<file path="src/rtl/mem_stage_pkg.sv">
// rtl/mem_stage_pkg.sv - shared constants and types for the memory access stage
// Contents: Funct3 access-size codes, byte-enable patterns, FSM state enum.
package mem_stage_pkg;

    localparam logic [2:0] F3_B  = 3'b000;
    localparam logic [2:0] F3_H  = 3'b001;
    localparam logic [2:0] F3_W  = 3'b010;
    localparam logic [2:0] F3_BU = 3'b100;
    localparam logic [2:0] F3_HU = 3'b101;

    localparam logic [3:0] BE_NONE    = 4'b0000;
    localparam logic [3:0] BE_BYTE    = 4'b0001;
    localparam logic [3:0] BE_HALF_LO = 4'b0011;
    localparam logic [3:0] BE_HALF_HI = 4'b1100;
    localparam logic [3:0] BE_WORD    = 4'b1111;

    typedef enum logic [1:0] {
        IDLE   = 2'd0,
        ACCESS = 2'd1,
        DONE   = 2'd2
    } state_e;

endpackage

</file>
<file path="src/rtl/mem_access_stage_if.sv">
// rtl/mem_access_stage_if.sv - data-memory request/ready port
// Signals: Dm_Req/Dm_We/Dm_Addr/Dm_WData/Dm_BE toward memory,
//          Dm_Ready/Dm_RData back from memory.
// Modports: master = access stage, slave = data memory.
interface mem_access_stage_if;

    logic        Dm_Req;
    logic        Dm_We;
    logic [31:0] Dm_Addr;
    logic [31:0] Dm_WData;
    logic [3:0]  Dm_BE;
    logic        Dm_Ready;
    logic [31:0] Dm_RData;

    modport master (
        output Dm_Req, Dm_We, Dm_Addr, Dm_WData, Dm_BE,
        input  Dm_Ready, Dm_RData
    );

    modport slave (
        input  Dm_Req, Dm_We, Dm_Addr, Dm_WData, Dm_BE,
        output Dm_Ready, Dm_RData
    );

endinterface

</file>
<file path="src/rtl/mem_align.sv">
// rtl/mem_align.sv - combinational store formatting, alignment check, load extension
// Ports: is_store_i/funct3_i/addr_lo_i/rs2_i  current instruction
//        wdata_o/be_o/legal_o/aligned_o       formatted store and access checks
//        ld_funct3_i/ld_off_i/rdata_i         latched load size/offset and bus word
//        ld_data_o                            extended load result
module mem_align
    import mem_stage_pkg::*;
(
    input  logic        is_store_i,
    input  logic [2:0]  funct3_i,
    input  logic [1:0]  addr_lo_i,
    input  logic [31:0] rs2_i,
    output logic [31:0] wdata_o,
    output logic [3:0]  be_o,
    output logic        legal_o,
    output logic        aligned_o,
    input  logic [2:0]  ld_funct3_i,
    input  logic [1:0]  ld_off_i,
    input  logic [31:0] rdata_i,
    output logic [31:0] ld_data_o
);

    logic [31:0] lane_shift;
    logic [7:0]  ld_byte;
    logic [15:0] ld_half;

    always_comb begin
        wdata_o   = rs2_i;
        be_o      = BE_NONE;
        legal_o   = 1'b0;
        aligned_o = 1'b1;
        case (funct3_i)
            F3_B, F3_BU: begin
                wdata_o = {4{rs2_i[7:0]}};
                be_o    = BE_BYTE << addr_lo_i;
                // Unsigned variants exist only for loads.
                legal_o = !is_store_i || (funct3_i == F3_B);
            end
            F3_H, F3_HU: begin
                wdata_o   = {2{rs2_i[15:0]}};
                be_o      = addr_lo_i[1] ? BE_HALF_HI : BE_HALF_LO;
                legal_o   = !is_store_i || (funct3_i == F3_H);
                aligned_o = !addr_lo_i[0];
            end
            F3_W: begin
                be_o      = BE_WORD;
                legal_o   = 1'b1;
                aligned_o = (addr_lo_i == 2'b00);
            end
            default: ;
        endcase
    end

    assign lane_shift = rdata_i >> {ld_off_i, 3'b000};
    assign ld_byte    = lane_shift[7:0];
    assign ld_half    = ld_off_i[1] ? rdata_i[31:16] : rdata_i[15:0];

    always_comb begin
        ld_data_o = rdata_i;
        case (ld_funct3_i)
            F3_B:    ld_data_o = {{24{ld_byte[7]}}, ld_byte};
            F3_BU:   ld_data_o = {24'h0, ld_byte};
            F3_H:    ld_data_o = {{16{ld_half[15]}}, ld_half};
            F3_HU:   ld_data_o = {16'h0, ld_half};
            default: ld_data_o = rdata_i;
        endcase
    end

endmodule

</file>
<file path="src/rtl/mem_access_stage.sv">
// rtl/mem_access_stage.sv - MEM-stage load/store unit with request/ready bus and stall
// Ports: clk, reset (sync, active-high)
//        MemRead/MemWrite/Funct3/Alu_Result/Rs2_Data  from EX/MEM latch
//        dm (master)                                  data-memory port
//        MemReadData                                  extended load data to MEM/WB
//        Stall/Misaligned                             combinational pipeline controls
//        Timeout                                      one-cycle pulse in DONE after abort
module mem_access_stage
    import mem_stage_pkg::*;
#(
    parameter int unsigned MAX_WAIT = 255
)
(
    input  logic                clk,
    input  logic                reset,
    input  logic                MemRead,
    input  logic                MemWrite,
    input  logic [2:0]          Funct3,
    input  logic [31:0]         Alu_Result,
    input  logic [31:0]         Rs2_Data,
    mem_access_stage_if.master  dm,
    output logic [31:0]         MemReadData,
    output logic                Stall,
    output logic                Misaligned,
    output logic                Timeout
);

    localparam int unsigned WW = $clog2(MAX_WAIT + 1);
    localparam logic [WW-1:0] WAIT_LAST = WW'(MAX_WAIT - 1);

    state_e      state_q;
    logic [WW-1:0] wait_q, wait_d;
    logic        req_q, we_q, timeout_q;
    logic [3:0]  be_q;
    logic [31:0] addr_q, wdata_q, rdata_q;
    logic [2:0]  f3_q;
    logic [1:0]  off_q;

    logic [31:0] al_wdata, al_ld_data;
    logic [3:0]  al_be;
    logic        al_legal, al_aligned;
    logic        is_access, access_ok;

    mem_align u_align (
        .is_store_i  (MemWrite),
        .funct3_i    (Funct3),
        .addr_lo_i   (Alu_Result[1:0]),
        .rs2_i       (Rs2_Data),
        .wdata_o     (al_wdata),
        .be_o        (al_be),
        .legal_o     (al_legal),
        .aligned_o   (al_aligned),
        .ld_funct3_i (f3_q),
        .ld_off_i    (off_q),
        .rdata_i     (dm.Dm_RData),
        .ld_data_o   (al_ld_data)
    );

    assign is_access = MemRead | MemWrite;
    assign access_ok = is_access && al_legal && al_aligned;
    assign wait_d    = wait_q + 1'b1;

    assign Stall      = !reset && (((state_q == IDLE) && access_ok) || (state_q == ACCESS));
    assign Misaligned = !reset && (state_q == IDLE) && is_access && al_legal && !al_aligned;

    always_ff @(posedge clk) begin
        if (reset) begin
            state_q   <= IDLE;
            wait_q    <= '0;
            req_q     <= 1'b0;
            we_q      <= 1'b0;
            be_q      <= BE_NONE;
            addr_q    <= '0;
            wdata_q   <= '0;
            rdata_q   <= '0;
            f3_q      <= F3_B;
            off_q     <= 2'b00;
            timeout_q <= 1'b0;
        end else begin
            timeout_q <= 1'b0;
            case (state_q)
                IDLE: begin
                    if (access_ok) begin
                        state_q <= ACCESS;
                        req_q   <= 1'b1;
                        we_q    <= MemWrite;
                        be_q    <= al_be;
                        addr_q  <= {Alu_Result[31:2], 2'b00};
                        wdata_q <= al_wdata;
                        f3_q    <= Funct3;
                        off_q   <= Alu_Result[1:0];
                        wait_q  <= '0;
                    end else if (Misaligned && !MemWrite) begin
                        rdata_q <= '0;
                    end
                end
                ACCESS: begin
                    // Ready is checked first so it wins over a same-cycle timeout.
                    if (dm.Dm_Ready) begin
                        state_q <= DONE;
                        req_q   <= 1'b0;
                        we_q    <= 1'b0;
                        be_q    <= BE_NONE;
                        if (!we_q) rdata_q <= al_ld_data;
                    end else if (wait_q == WAIT_LAST) begin
                        state_q   <= DONE;
                        req_q     <= 1'b0;
                        we_q      <= 1'b0;
                        be_q      <= BE_NONE;
                        timeout_q <= 1'b1;
                        wait_q    <= wait_d;
                        if (!we_q) rdata_q <= '0;
                    end else begin
                        wait_q <= wait_d;
                    end
                end
                DONE:    state_q <= IDLE;
                default: state_q <= IDLE;
            endcase
        end
    end

    assign dm.Dm_Req   = req_q;
    assign dm.Dm_We    = we_q;
    assign dm.Dm_BE    = be_q;
    assign dm.Dm_Addr  = addr_q;
    assign dm.Dm_WData = wdata_q;
    assign MemReadData = rdata_q;
    assign Timeout     = timeout_q;

endmodule

</file>
<file path="src/flat_wrapper.sv">
// flat-port wrapper written by rule: the top's interface ports become plain ports
module mem_access_stage_flat import mem_stage_pkg::*;
#(
    parameter int unsigned MAX_WAIT = 255
)
  (clk, reset, MemRead, MemWrite, Funct3, Alu_Result, Rs2_Data, MemReadData, Stall, Misaligned, Timeout, dm_Dm_Req, dm_Dm_We, dm_Dm_Addr, dm_Dm_WData, dm_Dm_BE, dm_Dm_Ready, dm_Dm_RData);
  mem_access_stage_if dm_i ();
  input  logic clk;
  input  logic reset;
  input  logic MemRead;
  input  logic MemWrite;
  input  logic [2:0] Funct3;
  input  logic [31:0] Alu_Result;
  input  logic [31:0] Rs2_Data;
  output logic [31:0] MemReadData;
  output logic Stall;
  output logic Misaligned;
  output logic Timeout;
  output wire logic [$bits(dm_i.Dm_Req)-1:0] dm_Dm_Req;
  output wire logic [$bits(dm_i.Dm_We)-1:0] dm_Dm_We;
  output wire logic [$bits(dm_i.Dm_Addr)-1:0] dm_Dm_Addr;
  output wire logic [$bits(dm_i.Dm_WData)-1:0] dm_Dm_WData;
  output wire logic [$bits(dm_i.Dm_BE)-1:0] dm_Dm_BE;
  input wire logic [$bits(dm_i.Dm_Ready)-1:0] dm_Dm_Ready;
  input wire logic [$bits(dm_i.Dm_RData)-1:0] dm_Dm_RData;
  assign dm_Dm_Req = dm_i.Dm_Req;
  assign dm_Dm_We = dm_i.Dm_We;
  assign dm_Dm_Addr = dm_i.Dm_Addr;
  assign dm_Dm_WData = dm_i.Dm_WData;
  assign dm_Dm_BE = dm_i.Dm_BE;
  assign dm_i.Dm_Ready = dm_Dm_Ready;
  assign dm_i.Dm_RData = dm_Dm_RData;
  mem_access_stage #(.MAX_WAIT(MAX_WAIT)) u_core (.clk(clk), .reset(reset), .MemRead(MemRead), .MemWrite(MemWrite), .Funct3(Funct3), .Alu_Result(Alu_Result), .Rs2_Data(Rs2_Data), .dm(dm_i), .MemReadData(MemReadData), .Stall(Stall), .Misaligned(Misaligned), .Timeout(Timeout));
endmodule
</file>
<file path="config.mk">
export PLATFORM = ihp-sg13g2
export DESIGN_NAME = mem_access_stage_flat
export DESIGN_NICKNAME = d
export VERILOG_FILES = /design/src/rtl/mem_stage_pkg.sv /design/src/rtl/mem_access_stage_if.sv /design/src/rtl/mem_align.sv /design/src/rtl/mem_access_stage.sv /design/src/flat_wrapper.sv
export SDC_FILE = /design/constraint.sdc
export NUM_CORES = 1
export LEC_CHECK = 0
export ABC_CLOCK_PERIOD_IN_PS = 1900
export BUFFER_PORTS_ARGS = -buffer_cell sg13g2_buf_2
export CORE_UTILIZATION = 45
export DETAILED_ROUTE_END_ITERATION = 7
export GPL_ROUTABILITY_DRIVEN = 0
export PLACE_DENSITY = 0.74
export SLEW_MARGIN = 20
export SYNTH_ARGS = -nofsm -noshare
export SYNTH_HDL_FRONTEND = slang
export SYNTH_SLANG_ARGS = --single-unit
</file>
<file path="constraint.sdc">
create_clock -name clk -period 1.9 [get_ports clk]
set_clock_uncertainty 0.05 [all_clocks]
set_input_delay 0.38 -clock clk [delete_from_list [all_inputs] [get_ports clk]]
set_output_delay 0.38 -clock clk [all_outputs]
set_load 0.1 [all_outputs]
</file>
==> run_results.csv, run 1 <==
group,metric,value,unit
status,status,"complete, but fails checks",
status,violations,"max-fanout violations",
floorplan,nWellTaps,0,
clock_network,clk_latency,0.36,ns
power_and_ir_drop,report.power.total,0.00800,W
cells_and_area,syn_to_final_growth,39.5,%
global_route,grtUsageTotal,0.0935,
routing,dr.pass1.iters,4,
clock_network,clkSlewWorstSetupHoldPaths,0.02,ns
sta,hold_violations,0,
worst_setup_path,worstSetupPathType,"flip-flop to output pin",
synth,netlist_area,0.0112,mm2
clock_network,cts_setup_buffers,0,
worst_setup_path,cp_data_arrival_time,1.29,ns
routing,post-route-drc-count,0,
worst_setup_path,r2r_start,"u_core.wait_q[4]",
synth,synth_common_cells,"nand2_1, dfrbpq_1, a21oi_1",
sta,tightest_slew,0.293,ns
power_and_ir_drop,p_int,0.00625,W
power_and_ir_drop,p_sw_frac,0.218,
cells_and_area,fin_nets,1180,
synth,netlist_instances,687,
sta,fin_crit,1.72,ns
worst_setup_path,r2r-end,"u_core.MemReadData[12]",
global_route,grt_max_degree,17,
power_and_ir_drop,seq_power_share,0.437,
floorplan,initial_utilization,0.459,
routing,vias,5660,
routing,wl_per_cell,24.2,um
placed_design,dp_hpwl,20.9,mm
clock_network,numCtsBuffers,49,
power_and_ir_drop,p_clk_frac,0.437,
clock_network,clock_path_buffers,3,
synth,ys_seq_area_frac,0.509,
worst_hold_path,hold_end,"u_core.dm.Dm_Addr[3]",
worst_hold_path,hp-class,"input pin to flip-flop",
synth,synth_warnings,1,
power_and_ir_drop,p_sw,0.00175,W
sta,fin_tns_setup,0,ns
global_route,grt_pass1_vias,5988,
clock_network,cts_resized,0,
cells_and_area,drive_above_1_share,0.247,
worst_hold_path,hold_depth,3,
floorplan,design.portCount,209,
worst_setup_path,r2r_slack,0.37,ns
synth,synth-seq-cells,116,
global_route,grt_pass1_wl,39.7,mm
cells_and_area,n_antenna_cell,0,
power_and_ir_drop,max-vdd-ir-drop,13500,uV
routing,totalWireLength,26.2,mm
synth,synth.most_common_cell,"nand2_1",
power_and_ir_drop,power_frac_comb,0.126,
worst_hold_path,min_from,"Alu_Result[3]",
run,cap_violations,0,
sta,setup_viol,0,
routing,wl_metal4,454,um
placed_design,portBuffers,206,
floorplan,die_w,193,um
clock_network,cts_hold_buf,0,
sta,maxSlewHeadroom,0.883,
clock_network,cts_root_buf,"buf_8",
power_and_ir_drop,p_leak,647,nW
sta,grt_setup_unrepaired,"no",
routing,wl_metal2,14.3,mm
worst_setup_path,cp-end-kind,"output pin",
worst_setup_path,cp_data_required_time,1.47,ns
synth,netlist_top_cells_area,"dfrbpq_1, nand2_1, a21oi_1",
sta,drv_fanout,1,
floorplan,row_count,41,
worst_setup_path,crit_fanout,3,
synth,syn_area_per_cell,16.3,um2
routing,metal3WireLength,11.5,mm
synth,synth.distinct_cells,35,
floorplan,die-area,0.0371,mm2
clock_network,cts_tree,"built",
sta,max_freq,582,MHz
worst_setup_path,worstSetupStartpointType,"flip-flop",
global_route,antenna_found_initial,0,
synth,yosysTopAreaCell,"dfrbpq_1",
clock_network,cts.sinks,116,
routing,ant_nets,0,
routing,vias_per_cell,5.21,
power_and_ir_drop,power_density,514,mW/mm2
routing,drt_iter0_drc,274,
synth,synth_top_area_share,0.509,
clock_network,cts-htree-levels,5,
sta,slew_viol_final,0,
worst_setup_path,rr_worst_depth,8,
sta,post-route-period-util,0.904,
synth,ys.flop_type,"dfrbpq_1",
global_route,overflow,0,
floorplan,core-area,0.0243,mm2
floorplan,fp.dieH,193,um
registers in the layout, summed over array words and instances (netlist names):
name,count
u_core.f3_q,3
u_core.dm.Dm_Req,1
u_core.dm.Dm_BE,4
u_core.dm.Dm_Addr,30
u_core.off_q,2
u_core.Timeout,1
u_core.dm.Dm_We,1
u_core.MemReadData,32
u_core.dm.Dm_WData,32
u_core.state_q,2
u_core.wait_q,8
placed cells by master (no fill, tap or decap):
cell type,Yosys,final
nand4_1,1,1
or2_1,6,6
nor4_1,1,1
nand2b_1,7,7
a21oi_2,1,1
tiehi,1,116
buf_1,44,68
nor3_1,18,18
xnor2_1,3,3
and3_1,1,1
inv_2,1,1
a22oi_1,26,26
nand3b_1,3,3
inv_1,6,18
nor2b_1,54,54
buf_4,2,1
a21o_1,15,15
dfrbpq_1,116,116
buf_8,5,35
nor2_1,54,53
nor2b_2,1,1
mux2_1,48,48
or3_1,1,1
nor4_2,1,1
tielo,1,2
or4_1,2,2
o21ai_1,28,28
nand3_1,3,3
nand2_1,126,126
and2_1,1,1
xor2_1,4,4
nor2_2,1,2
a21oi_1,96,96
buf_2,8,208
mux4_1,1,1
buf_16,0,18
power by group through the flow:
stage	Combinational, W	Sequential, W	Clock, W
2_1_floorplan	0.000387	0.00386	0
5_1_grt	0.00107	0.00351	0.00366
4_1_cts	0.00100	0.00350	0.00352
3_3_place_gp	0.000990	0.00352	0
6_report	0.00101	0.00350	0.00350
3_5_place_dp	0.000999	0.00353	0
kinds of logic after synthesis:
logic type | Yosys count | share of synthesized area
and+or+nand+nor | 281 | 0.203
AOI/OAI and AO/OA | 166 | 0.144
DFF | 116 | 0.509
buffers and inverters | 66 | 0.0518
muxes | 49 | 0.0814
xor gates and xnor gates | 7 | 0.00909
other | 2 | 0.00130
worst max-delay path by stage:
| stage | end | slack [ns] | start |
|---|---|---|---|
| global placement | u_core.dm.Dm_Addr[2] | 0.22 | Funct3[1] |
| finish | Misaligned | 0.18 | u_core.state_q[1] |
| floorplan | Stall | 0.27 | Funct3[1] |
| CTS | Misaligned | 0.16 | u_core.state_q[1] |
| detailed placement | u_core.MemReadData[12] | 0.18 | Funct3[1] |
| global route | Misaligned | 0.09 | u_core.state_q[1] |
layout make-up:
class	count	area (um2)
clock buffers	49	1500
multi-input cells	503	4900
flip-flops and latches	116	5680
clock inverters	12	65.3
fillers	1278	8740
repair buffers	281	2530
tie cells	118	856
inverters	7	39.9
per-stage QoR:
step	utilization	area (um2)	worst slack, ns	hold slack [ns]	instances
final	0.641	15600	0.183	0.139	1086
after global routing	0.641	15600	0.0889	0.107	1086
after CTS	0.641	15600	0.163	0.116	1086
after detailed placement	0.576	14000	0.185	0.240	1025
after global placement	0.576	14000	0.220	0.235	1025
after floorplan	-	12000	0.270	0.236	803
critical path, stage by stage, from the launching register on:
cell and delay [ns]:
dfrbpq_1 0.19, a21oi_1 0.08, nand3_1 0.15, nor2_2 0.08, nand3b_1 0.13, inv_1 0.16, buf_16 0.13
per-layer routing:
metal,track usage,part of all wire,up-vias
Metal5,0,0,-
Metal4,0,0.017,0
Metal3,0.148,0.44,77
Metal2,0.235,0.54,2500
Metal1,-,-,3083
No activity file was read; power rests on OpenSTA's default activity.
==> run 2: changes to the inputs <==
--- a/config.mk
+++ b/config.mk
@@ -11,6 +11,8 @@
 export DETAILED_ROUTE_END_ITERATION = 7
 export GPL_ROUTABILITY_DRIVEN = 0
 export PLACE_DENSITY = 0.74
+export RECOVER_POWER = 50
+export SETUP_SLACK_MARGIN = 0.3
 export SLEW_MARGIN = 20
 export SYNTH_ARGS = -nofsm -noshare
 export SYNTH_HDL_FRONTEND = slang
==> run 2 against run 1 <==
The flow still finishes with violations (max-fanout violations). Register-to-register slack is essentially flat. Critical path depth grew 1. Maximum frequency grew 2.9%. First-iteration DRC count grew 20%. Sequential cell count is the same. Setup slack gained 0.049 ns. Total power is essentially flat. Final cell count grew 1.2%. Count of clock-buffer cells in the layout is the same. Clock power is essentially flat. Design area shrank 0.61%. Largest cell class unchanged.
==> run_results.csv, run 2 (same netlist as run 1, synthesis figures left out) <==
group,metric,value,unit
worst_setup_path,cp_data_required_time,1.47,ns
cells_and_area,mostFrequentLayoutCell,"buf_1",
sta,fin_crit,1.67,ns
worst_setup_path,crit_end,"Misaligned",
worst_setup_path,critical_path_buf_inv_count,3,
worst_setup_path,critPathTopFamily,"simple AND/OR/NAND/NOR gates",
placed_design,post_dp_cell_area,0.0140,mm2
worst_setup_path,r2r_slack,0.36,ns
placed_design,dp_hpwl,21.1,mm
clock_network,clock_path_buffers,3,
worst_setup_path,cp_data_arrival_time,1.24,ns
floorplan,row_count,41,
floorplan,initial_utilization,0.459,
cells_and_area,nFillCells,1340,
worst_setup_path,r2r_start,"u_core.state_q[1]",
cells_and_area,fin_nets,1193,
placed_design,post-place-ws,0.0845,ns
sta,slew_viol_final,0,
worst_setup_path,cp-end-kind,"output pin",
clock_network,clk_latency,0.37,ns
floorplan,design.portCount,209,
power_and_ir_drop,power_density,516,mW/mm2
global_route,overflow,0,
global_route,grt_max_degree,17,
routing,dr.pass1.iters,4,
sta,setup_viol,0,
clock_network,cts.sinks,116,
worst_setup_path,crit_fanout,3,
routing,ant_nets,0,
placed_design,portBuffers,206,
floorplan,die-area,0.0371,mm2
sta,fin_ws,0.231,ns
sta,max_freq,599,MHz
floorplan,fp.dieH,193,um
routing,drt_iter0_drc,328,
sta,post-route-period-util,0.878,
routing,wl_metal2,14.4,mm
global_route,antenna_found_initial,0,
worst_setup_path,cp_slowest_cell,"dfrbpq_1",
floorplan,nWellTaps,0,
sta,tightest_slew,0.468,ns
floorplan,core-area,0.0243,mm2
routing,vias_per_cell,5.33,
worst_setup_path,startpoint,"u_core.state_q[1]",
cells_and_area,multi_input_area,0.00491,mm2
status,violations,"max-fanout violations",
routing,vias,5861,
cells_and_area,seqCellArea,0.00568,mm2
global_route,grt_pass1_wl,40.9,mm
routing,wl_metal4,850,um
worst_setup_path,worstSetupStartpointType,"flip-flop",
clock_network,numCtsBuffers,49,
worst_setup_path,cpPeakStageDelay,0.19,ns
clock_network,cts_root_buf,"buf_8",
routing,wl_per_cell,24.5,um
global_route,grt_pass1_vias,6110,
cells_and_area,n_antenna_cell,0,
sta,grt_setup_unrepaired,"yes",
worst_setup_path,crit_chain,"a21oi_2 -> nand3_1 -> buf_1 -> nor2_1 -> nand3b_1 -> inv_2 -> buf_16",
clock_network,cts-htree-levels,5,
worst_setup_path,path_depth,7,
worst_setup_path,worstSetupPathType,"flip-flop to output pin",
sta,hold_violations,0,
worst_hold_path,hp-class,"input pin to flip-flop",
power_and_ir_drop,p_leak,632,nW
cells_and_area,syn_to_final_growth,38.6,%
clock_network,cts_tree,"built",
routing,totalWireLength,26.9,mm
routing,post-route-drc-count,0,
cells_and_area,fin_area,0.0155,mm2
cells_and_area,final_cell_mix,"buf_1, nand2_1, dfrbpq_1, tiehi, buf_2",
clock_network,clkSlewWorstSetupHoldPaths,0.02,ns
sta,drv_fanout,1,
sta,fin_tns_setup,0,ns
cells_and_area,drive_above_1_share,0.160,
floorplan,die_w,193,um
power_and_ir_drop,report.power.total,0.00800,W
sta,whs,0.129,ns
global_route,grtUsageTotal,0.0971,
power_and_ir_drop,max-vdd-ir-drop,9790,uV
status,status,"complete, but fails checks",
worst_setup_path,rr_worst_depth,10,
worst_setup_path,r2r-end,"u_core.dm.Dm_Addr[17]",
run,cap_violations,0,
routing,metal3WireLength,11.7,mm
sta,maxSlewHeadroom,0.813,
run 2: changes by cell type in the layout (fill, tap and decap cells not counted), sizes merged:
cell  before  now
buf      330  343
run 2: how the worst min path moves through the flow:
stage / depth (start not counted) / start / endpoint / slack [ns]
finish: 3 / Alu_Result[15] / u_core.dm.Dm_Addr[15] / 0.13
global route: 3 / Alu_Result[14] / u_core.dm.Dm_Addr[14] / 0.09
CTS: 3 / Alu_Result[15] / u_core.dm.Dm_Addr[15] / 0.11
detailed placement: 2 / u_core.dm.Dm_WData[0] / u_core.dm.Dm_WData[0] / 0.24
global placement: 2 / u_core.dm.Dm_Addr[28] / u_core.dm.Dm_Addr[28] / 0.24
floorplan: 2 / u_core.f3_q[2] / u_core.f3_q[2] / 0.24
run 2: final cells by class:
| type | count | area share |
|---|---|---|
| inverter | 7 | 0.00269 |
| sequential | 116 | 0.367 |
| clock buffer | 49 | 0.0971 |
| clock inverter | 12 | 0.00422 |
| timing repair buffer | 294 | 0.157 |
| tie | 118 | 0.0553 |
| multi-input combinational | 503 | 0.317 |
run 2: worst register-to-register path, stage by stage (launching register included):
cell	delay [ns]
dfrbpq_1	0.19
a21oi_2	0.06
nand3_1	0.07
buf_1	0.11
nor2_1	0.12
buf_1	0.10
nor2b_1	0.17
buf_2	0.18
buf_1	0.18
nand2_1	0.08
a21oi_1	0.10
run 2: through the flow:
stage / util / cells
after floorplan: - / 803
after global placement: 0.575 / 1026
after detailed placement: 0.575 / 1026
after CTS: 0.641 / 1091
after global routing: 0.637 / 1099
final: 0.637 / 1099
run 2: timing repair:
action                                 in CTS  in global routing
setup endpoints to repair                   2                 72
endpoints found under the hold margin       0                  0
hold buffers                                0                  0
pin swaps                                   3                  6
setup buffers                               4                  8
gates resized for setup                     4                  8
run 2: routing by layer:
layer,vias to the layer above,GRT usage,part of all wire
Metal1,3100,-,-
Metal2,2629,0.252,0.53
Metal3,132,0.147,0.43
Metal4,0,0.000482,0.032
Metal5,-,0,0
run 2: where the power goes:
group          switching, W  total [W]  internal [W]
logic              0.000721   0.000992      0.000271
registers         0.0000438    0.00350       0.00346
clock network      0.000996    0.00351       0.00251
==> run 3: changes to the inputs <==
--- a/config.mk
+++ b/config.mk
@@ -7,11 +7,11 @@
 export LEC_CHECK = 0
 export ABC_CLOCK_PERIOD_IN_PS = 1900
 export BUFFER_PORTS_ARGS = -buffer_cell sg13g2_buf_2
-export CORE_UTILIZATION = 45
+export CORE_UTILIZATION = 53
 export DETAILED_ROUTE_END_ITERATION = 7
 export GPL_ROUTABILITY_DRIVEN = 0
-export PLACE_DENSITY = 0.74
-export RECOVER_POWER = 50
+export PLACE_DENSITY = 0.85
+export RECOVER_POWER = 25
 export SETUP_SLACK_MARGIN = 0.3
 export SLEW_MARGIN = 20
 export SYNTH_ARGS = -nofsm -noshare
==> run 3 against run 2 <==
Sequential cell count unchanged. Critical path type unchanged. Sequential power about the same. The flow still finishes with violations (max-fanout violations). Design area rose by 0.64%. Register-to-register slack got worse by 0.12 ns. Largest cell class unchanged. Total power grew 0.41%.
==> run_results.csv, run 3 (same netlist as run 1, synthesis figures left out) <==
group,metric,value,unit
clock_network,clk_latency,0.36,ns
global_route,grtUsageTotal,0.111,
sta,grt_setup_unrepaired,"yes",
clock_network,clkSlewWorstSetupHoldPaths,0.03,ns
placed_design,dp.cells,1024,
clock_network,numCtsBuffers,49,
clock_network,cts_root_buf,"buf_8",
power_and_ir_drop,p_leak,429,nW
global_route,overflow,0,
placed_design,post-place-ws,0.162,ns
floorplan,design.portCount,209,
worst_setup_path,cp-end-kind,"output pin",
cells_and_area,fin_nets,1193,
routing,vias,5930,
cells_and_area,fin_util,0.751,
sta,fin_crit,1.70,ns
power_and_ir_drop,max-vdd-ir-drop,8940,uV
worst_setup_path,crit_chain,"a21oi_2 -> nand3_1 -> nor3_2 -> buf_1 -> nor2_2 -> nor2_2 -> buf_8",
power_and_ir_drop,p_sw_frac,0.221,
routing,post-route-drc-count,0,
cells_and_area,mostFrequentLayoutCell,"buf_2",
worst_setup_path,cp_data_required_time,1.47,ns
floorplan,fp.dieH,180,um
clock_network,clock_path_buffers,3,
power_and_ir_drop,p_clk_frac,0.438,
sta,hold_violations,0,
floorplan,core-area,0.0208,mm2
floorplan,nWellTaps,0,
power_and_ir_drop,power_frac_comb,0.127,
power_and_ir_drop,p_sw,0.00178,W
global_route,antenna_found_initial,0,
routing,vias_per_cell,5.40,
routing,wl_metal2,14.9,mm
sta,setup_viol,0,
cells_and_area,n_antenna_cell,0,
cells_and_area,fin_cells,1099,
worst_setup_path,cp_data_arrival_time,1.27,ns
sta,slew_viol_final,0,
worst_setup_path,critPathMostFrequentCell,"nor2_2",
sta,drv_fanout,1,
routing,highest_layer,"Metal5",
global_route,grt_pass1_vias,6158,
sta,max_freq,587,MHz
worst_hold_path,hp-class,"input pin to flip-flop",
routing,drt_iter0_drc,342,
routing,ant_nets,0,
cells_and_area,final_cell_mix,"buf_2, buf_1, nand2_1",
routing,wl_metal4,825,um
power_and_ir_drop,seq_power_share,0.436,
worst_setup_path,rr_worst_depth,15,
routing,metal3WireLength,11.1,mm
status,status,"complete, but fails checks",
routing,totalWireLength,26.9,mm
clock_network,cts-htree-levels,5,
clock_network,cts_hold_buf,0,
floorplan,die-area,0.0325,mm2
global_route,grt_max_degree,17,
cells_and_area,syn_to_final_growth,39.5,%
sta,whs,0.145,ns
floorplan,initial_utilization,0.538,
worst_setup_path,cpPeakStageDelay,0.19,ns
power_and_ir_drop,power_density,515,mW/mm2
status,violations,"max-fanout violations",
routing,wl_per_cell,24.5,um
placed_design,dp_hpwl,20.6,mm
run,cap_violations,0,
routing,dr.pass1.iters,4,
clock_network,cts.sinks,116,
sta,post-route-period-util,0.897,
sta,fin_ws,0.195,ns
sta,tightest_slew,0.445,ns
worst_setup_path,crit_fanout,3,
global_route,grt_pass1_wl,42.1,mm
sta,maxSlewHeadroom,0.823,
worst_setup_path,worstSetupStartpointType,"flip-flop",
clock_network,cts_tree,"built",
cells_and_area,drive_above_1_share,0.206,
worst_setup_path,worstSetupPathType,"flip-flop to output pin",
worst_setup_path,cp_slowest_cell,"dfrbpq_2",
placed_design,portBuffers,206,
worst_hold_path,hold_depth,3,
power_and_ir_drop,p_int,0.00625,W
floorplan,row_count,38,
sta,fin_tns_setup,0,ns
floorplan,die_w,180,um
[run 3: cell count changes in the layout (fill, tap and decap cells not counted)]
cell      delta
a21oi_1      -1
a21oi_2      +1
buf_1       -47
buf_16       -1
buf_2       +44
buf_4        +2
buf_8        +2
dfrbpq_1     -1
dfrbpq_2     +1
nor2_1       -1
nor2_2       +1
[run 3: layout make-up]
type                    instances  area [um2]
clock buffers                  49        1500
clock inverters                12        65.3
fillers                       931        5170
inverters                       7        41.7
multi-input cells             503        4920
flip-flops and latches        116        5680
tie cells                     118         856
repair buffers                294        2510
[run 3: path summary, 6_finish.rpt]
path	from	endpoint	slack, ns
max	u_core.state_q[1]	Stall	0.20
min	Alu_Result[31]	u_core.dm.Dm_Addr[31]	0.15
max reg2reg	u_core.state_q[1]	u_core.dm.Dm_BE[1]	0.24
min reg2reg	u_core.dm.Dm_Addr[15]	u_core.dm.Dm_Addr[15]	0.24
[run 3: power by group through the flow]
stage | Combinational, W | Sequential [W] | Clock (W)
floorplan | 0.000388 | 0.00386 | 0
global placement | 0.000977 | 0.00352 | 0
detailed placement | 0.000989 | 0.00352 | 0
CTS | 0.00101 | 0.00350 | 0.00353
global route | 0.00109 | 0.00351 | 0.00367
finish | 0.00102 | 0.00350 | 0.00352
[run 3: through the flow]
step | power, W | instance area (um2)
2_1_floorplan | 0.00425 | 12000
3_3_place_gp | 0.00450 | 13900
3_5_place_dp | 0.00451 | 13900
4_1_cts | 0.00804 | 15600
5_1_grt | 0.00827 | 15600
6_report | 0.00803 | 15600
[run 3: routing by layer]
metal	global-route usage	up-vias
Metal1	-	3110
Metal2	0.297	2657
Metal3	0.160	161
Metal4	0.00178	2
Metal5	0	-
[run 3: timing repair]
item,in CTS,in global routing
setup buffers,10,4
pin swaps,4,8
setup endpoints to repair,2,28
resized for setup,7,5
[run 3: worst max-delay path: cells and delay by family, from the launching register on]
kind	cells	cell delay (ns)
and+or+nand+nor	4	0.42
buffers and inverters	2	0.24
DFF	1	0.19
AOI/OAI and AO/OA	1	0.06
